File: src/rtl/mips_pkg.sv
// Shared MIPS pipeline definitions: opcodes, control-vector widths, bit positions and the
// main control decoder used by the ID stage.
package mips_pkg;

  localparam logic [5:0] OP_RTYPE = 6'h00;
  localparam logic [5:0] OP_LW    = 6'h23;
  localparam logic [5:0] OP_SW    = 6'h2B;
  localparam logic [5:0] OP_BEQ   = 6'h04;

  localparam int unsigned WB_W = 2;
  localparam int unsigned M_W  = 3;
  localparam int unsigned EX_W = 4;

  localparam int unsigned WB_REGWRITE = 1;
  localparam int unsigned WB_MEMTOREG = 0;
  localparam int unsigned M_BRANCH    = 2;
  localparam int unsigned M_MEMREAD   = 1;
  localparam int unsigned M_MEMWRITE  = 0;
  localparam int unsigned EX_REGDST   = 3;
  localparam int unsigned EX_ALUOP_HI = 2;
  localparam int unsigned EX_ALUOP_LO = 1;
  localparam int unsigned EX_ALUSRC   = 0;

  typedef struct packed {
    logic [WB_W-1:0] wb;
    logic [M_W-1:0]  m;
    logic [EX_W-1:0] ex;
  } ctrl_t;

  function automatic ctrl_t decode_ctrl(input logic [5:0] opcode);
    ctrl_t c;
    c = '0;
    case (opcode)
      OP_RTYPE: begin
        c.wb[WB_REGWRITE] = 1'b1;
        c.ex[EX_REGDST]   = 1'b1;
        c.ex[EX_ALUOP_HI] = 1'b1;
      end
      OP_LW: begin
        c.wb[WB_REGWRITE] = 1'b1;
        c.wb[WB_MEMTOREG] = 1'b1;
        c.m[M_MEMREAD]    = 1'b1;
        c.ex[EX_ALUSRC]   = 1'b1;
      end
      OP_SW: begin
        c.m[M_MEMWRITE] = 1'b1;
        c.ex[EX_ALUSRC] = 1'b1;
      end
      OP_BEQ: begin
        c.m[M_BRANCH]     = 1'b1;
        c.ex[EX_ALUOP_LO] = 1'b1;
      end
      default: c = '0;
    endcase
    return c;
  endfunction

endpackage

File: src/rtl/reg_file.sv
// 32x32 register file: synchronous clear, $0 hardwired to zero, two combinational read
// ports with write-before-read bypass from the write-back port.
module reg_file (
  input  logic        clock,
  input  logic        reset,
  input  logic [4:0]  rs_addr,
  input  logic [4:0]  rt_addr,
  output logic [31:0] rs_data,
  output logic [31:0] rt_data,
  input  logic        wr_en,
  input  logic [4:0]  wr_addr,
  input  logic [31:0] wr_data
);

  logic [31:0] regs_q [32];
  logic        wr_live;

  assign wr_live = wr_en && (wr_addr != 5'd0);

  always_ff @(posedge clock) begin
    if (reset) begin
      for (int i = 0; i < 32; i++) begin
        regs_q[i] <= '0;
      end
    end else if (wr_live) begin
      regs_q[wr_addr] <= wr_data;
    end
  end

  always_comb begin
    rs_data = '0;
    rt_data = '0;
    if (rs_addr != 5'd0) begin
      rs_data = (wr_live && (wr_addr == rs_addr)) ? wr_data : regs_q[rs_addr];
    end
    if (rt_addr != 5'd0) begin
      rt_data = (wr_live && (wr_addr == rt_addr)) ? wr_data : regs_q[rt_addr];
    end
  end

endmodule

File: src/rtl/id_stage.sv
// MIPS instruction-decode stage: control decode, sign-extend, register file and ID/EX latch.
// Define ID_STAGE_HAZARD_EN to enable load-use stall detection and bubble insertion.
module id_stage
  import mips_pkg::*;
(
  input  logic            clock,
  input  logic            reset,
  input  logic [31:0]     IF_ID_inst,
  input  logic [7:0]      IF_ID_npc,
  input  logic            MEM_WB_RegWrite,
  input  logic [4:0]      MEM_WB_WriteReg,
  input  logic [31:0]     WB_WriteData,
  output logic [WB_W-1:0] ID_EX_wb,
  output logic [M_W-1:0]  ID_EX_m,
  output logic [EX_W-1:0] ID_EX_ex,
  output logic [31:0]     ID_EX_npc,
  output logic [31:0]     ID_EX_readdat1,
  output logic [31:0]     ID_EX_readdat2,
  output logic [31:0]     ID_EX_sign_ext,
  output logic [4:0]      ID_EX_instr_2016,
  output logic [4:0]      ID_EX_instr_1511,
  output logic            stall
);

  logic [4:0]  rs, rt, rd;
  logic [31:0] rs_data, rt_data, sign_ext;
  ctrl_t       dec_ctrl;

  assign rs       = IF_ID_inst[25:21];
  assign rt       = IF_ID_inst[20:16];
  assign rd       = IF_ID_inst[15:11];
  assign sign_ext = {{16{IF_ID_inst[15]}}, IF_ID_inst[15:0]};
  assign dec_ctrl = decode_ctrl(IF_ID_inst[31:26]);

  reg_file u_reg_file (
    .clock   (clock),
    .reset   (reset),
    .rs_addr (rs),
    .rt_addr (rt),
    .rs_data (rs_data),
    .rt_data (rt_data),
    .wr_en   (MEM_WB_RegWrite),
    .wr_addr (MEM_WB_WriteReg),
    .wr_data (WB_WriteData)
  );

`ifdef ID_STAGE_HAZARD_EN
  // Gated by reset so stall is clean before the ID/EX latch has been cleared.
  assign stall = !reset && ID_EX_m[M_MEMREAD] && (ID_EX_instr_2016 != 5'd0) &&
                 ((ID_EX_instr_2016 == rs) || (ID_EX_instr_2016 == rt));
`else
  assign stall = 1'b0;
`endif

  always_ff @(posedge clock) begin
    if (reset) begin
      ID_EX_wb         <= '0;
      ID_EX_m          <= '0;
      ID_EX_ex         <= '0;
      ID_EX_npc        <= '0;
      ID_EX_readdat1   <= '0;
      ID_EX_readdat2   <= '0;
      ID_EX_sign_ext   <= '0;
      ID_EX_instr_2016 <= '0;
      ID_EX_instr_1511 <= '0;
    end else begin
      ID_EX_wb         <= stall ? '0 : dec_ctrl.wb;
      ID_EX_m          <= stall ? '0 : dec_ctrl.m;
      ID_EX_ex         <= stall ? '0 : dec_ctrl.ex;
      ID_EX_npc        <= {24'd0, IF_ID_npc};
      ID_EX_readdat1   <= rs_data;
      ID_EX_readdat2   <= rt_data;
      ID_EX_sign_ext   <= sign_ext;
      ID_EX_instr_2016 <= rt;
      ID_EX_instr_1511 <= rd;
    end
  end

endmodule

File: config.mk
export PLATFORM = asap7
export DESIGN_NAME = id_stage
export DESIGN_NICKNAME = d
export VERILOG_FILES = /design/src/rtl/mips_pkg.sv /design/src/rtl/reg_file.sv /design/src/rtl/id_stage.sv
export SDC_FILE = /design/constraint.sdc
export NUM_CORES = 2
export LEC_CHECK = 0
export BUFFER_PORTS_ARGS = -buffer_cell BUFx4_ASAP7_75t_R
export CAP_MARGIN = 20
export CORE_MARGIN = 2.5
export CORE_UTILIZATION = 57
export CORNER = BC
export CTS_CLUSTER_DIAMETER = 20
export CTS_CLUSTER_SIZE = 16
export DETAILED_ROUTE_END_ITERATION = 7
export GPL_TIMING_DRIVEN = 0
export PLACE_DENSITY = 0.79
export SLEW_MARGIN = 30
export SYNTH_ARGS = -nofsm -noshare
export SYNTH_HDL_FRONTEND = slang
export SYNTH_HIERARCHICAL = 1
export SYNTH_MINIMUM_KEEP_SIZE = 0
export SYNTH_SLANG_ARGS = --single-unit
File: constraint.sdc
# times in ps, capacitances in fF
create_clock -name clock -period 210 [get_ports clock]
set_input_delay 31.5 -clock clock [delete_from_list [all_inputs] [get_ports clock]]
set_output_delay 31.5 -clock clock [all_outputs]
set_load 5 [all_outputs]
==> flow_metrics.tcl <==
set metrics [dict create \
    grt_usage_pct 29.0 \
    yosysWarnings 33 \
    pre_cts_ws_ps -129 \
    clock-sinks 1091 \
    total_power_w 0.0188 \
    status "finished, violations left" \
    clock_path_buffers 3 \
    combPwrFrac_pct 22.8 \
    die_w_um 45.7 \
    setup_viol 192 \
    fillers 8355 \
    cp-end-kind "register" \
    ir_worst_vdd_mv 8.62 \
    cts_tree "built" \
    firstDrtPassIters 8 \
    route.m4.wl_um 12500 \
    wl_m2_um 11300 \
    drtIter0Drc 5023 \
    ff2ff_setup_slack_ps -21 \
    fin_nets 8360 \
    wl_m3_um 18700 \
    cts_buffers 78 \
    hpwl_um 39500 \
    syn_avg_cell_area_um2 0.123 \
    skew_ps 11.6 \
    rows 149 \
    synth_fa_ha_area_share_pct 0 \
    max_freq_mhz 4130 \
    synth-seq-cells 1091 \
    grt_pass1_wl_um 66800 \
    rsz0062_at_grt "true" \
    hold_path.class "primary input to register" \
    grt_max_degree 20 \
    die_h_um 45.7 \
    slew_violations 0 \
    finish.utilization_pct 63.4 \
    synthXorXnorAreaFrac_pct 0.170 \
    root_buffer "BUFx8" \
    dieArea_um2 2080 \
    syn2layout_area_growth_pct 9.92 \
    critPathRequiredTime_ps 291 \
    fin_ws_ps -32.0 \
    wl_um 54300 \
    wire_per_inst_um 6.27 \
    intPower_w 0.0129 \
    gp_congestion 0.972 \
    cap_violations 0 \
    finalCritPeriodShare_pct 115 \
    yosys_most_used_dff "DFFHQNx1" \
    synth_cell_types 43 \
    finalCriticalPeriod_ps 242 \
    power.share.clock_pct 33.6 \
    synth-seq-area-share_pct 33.8 \
    netSwitchingPower_w 0.00586 \
    synth-compound-area-share_pct 40.5 \
    leakage_nw 736 \
    power_frac_seq_pct 43.6 \
    cts.htree.levels 3 \
    core-area_um2 1630 \
    max_slew.worst_pin.slew_ps 113 \
    io-pin-count 228 \
    layout_commonest_cell "OA21x2" \
    critPathMaxFanout 10 \
    async_reset_ff_share_pct 0 \
    via_count 101553 \
    netlist_instances 7646 \
    initial_core_util_pct 57.7 \
    layout_common_cells "OA21x2 (1057), DFFHQNx1 (1042), BUFx2 (883)" \
    overflow 0 \
    antennaDiodeCount 0 \
    synthSimpleGateAreaFrac_pct 15.0 \
    power.density_nw_per_um2 18200 \
    worstSetupPathType "primary input to register" \
    relSlewSlack_pct 64.8 \
    viasPerCell 11.7 \
    hold_viol 0 \
    path_clk_slew_ps 11 \
    drc 0 \
    arrival_ps 323 \
    clock_latency_ps 94 \
    switching_share_pct 31.2 \
    port_buffers 196 \
    syn-cell-area_um2 942 \
    violations "setup timing" \
    grt_pass1_vias 77925 \
    drive_gt1_share_pct 45.4 \
    cp-start-kind "primary input" \
    synth_comb_area_leader "compound AO/OA/AOI/OAI gates" \
    postRouteAntennaNets 0 \
]
-- area by class of cell --
type                    count  area [um2]  area share [%]
multi-input cells        5010         526            50.8
flip-flops and latches   1091         319            30.8
plain buffers             927        79.8            7.70
repair buffers            528        46.4            4.48
inverters                 616        27.2            2.63
clock buffers              79        24.0            2.32
well taps                 373        10.9            1.05
clock inverters             5        1.46           0.141
tie cells                  25        1.09           0.106
repair inverters            3       0.190          0.0183
-- stage by stage --
step	hold slack [ps]	TNS, ps	area, um2	instances
after global routing	1.39	-432	1040	8657
after global placement	45.8	-72882	979	8239
after CTS	0.00925	-304	1030	8610
final	9.30	-1722	1040	8657
after floorplan	31.0	-83.7	948	7670
after detailed placement	45.9	-74150	979	8239
-- synthesized netlist by cell type, drive strengths merged, types with 2 or more instances --
library cell  number  area [um2]
BUF              928        72.5
OR4               42        4.29
XOR2              10        1.60
INV              616        27.0
OA22               2       0.292
AO221             78        11.4
AOI211             8        1.40
AND5               2       0.233
AND2             457        44.1
NOR2             129        11.3
NOR3               3       0.481
AOI22             90        13.1
OR5               11        1.28
AND3              70        6.12
OA21            1057         108
OR2               13        1.14
AO21             524        45.8
AOI221            22        4.49
OR3              210        18.4
DFFHQN          1091         318
OA222              5       0.875
OA211            558        65.1
AO32             364        42.5
NAND2            585        51.9
AO222              2       0.350
OA33               2       0.292
AND4              13        1.33
OAI21            680        79.3
AO22              49        6.43
AOI21             14        1.63
AO33               4       0.583
NAND3              5       0.802
-- repair_timing --
action / 4_1_cts / 5_1_grt
hold endpoints to repair: 302 / 0
setup buffers: 39 / 46
pin swaps: 28 / 36
gates resized for setup: 151 / 107
hold buffers: 246 / 0
cloned: 3 / 1
setup endpoints to repair: 73 / 86
-- routing by layer --
metal	global-route usage, %	up-vias	share of wire, %
M1	-	28210	-
M2	46.6	48082	21
M3	44.4	15806	34
M7	3.46	-	1.9
M5	21.9	2465	14
M6	8.88	626	6.3
M4	26.7	6364	23
-- registers in the layout, summed over array words and instances (netlist names) --
name / cells
u_reg_file/regs_q: 992
ID_EX_readdat1: 32
ID_EX_readdat2: 32
ID_EX_sign_ext: 16
ID_EX_npc: 8
ID_EX_instr_2016: 5
ID_EX_ex: 3
ID_EX_wb: 2
ID_EX_m: 1
-- cell families (layout without fill, tap and decap cells) --
kind of cell / count (synthesis) / after routing
compound gates: 3460 / 3460
buf+inv: 1544 / 2158
xor+xnor: 10 / 10
flops: 1091 / 1091
other cells: 1 / 25
simple gates: 1540 / 1540
-- power by group through the flow --
stage,clock network [W],registers [W],logic (W)
5_1_grt,0.00642,0.00819,0.00408
3_3_place_gp,0,0.00843,0.00374
3_5_place_dp,0,0.00843,0.00375
6_report,0.00631,0.00820,0.00429
4_1_cts,0.00618,0.00820,0.00389
2_1_floorplan,0,0.00840,0.00256
-- critical path, stage by stage --
cell and delay (ps):
BUFx4 20, INVx2 19, BUFx3 36, BUFx3 36, OA211x2 42, OR3x1 26, AO32x1 34, OA22x2 28
AND2x4 16
-- final timing paths --
| kind | to | cells past startpoint | start |
|---|---|---|---|
| worst max-delay path | ID_EX_readdat2[17] | 9 | IF_ID_inst[17] |
| worst min-delay path | ID_EX_sign_ext[2] | 6 | IF_ID_inst[2] |
| worst max register to register | ID_EX_readdat2[10] | 8 | u_reg_file/regs_q[19][10] |
| worst min register to register | u_reg_file/regs_q[28][9] | 2 | u_reg_file/regs_q[28][9] |
No activity file was read; power rests on OpenSTA's default activity.
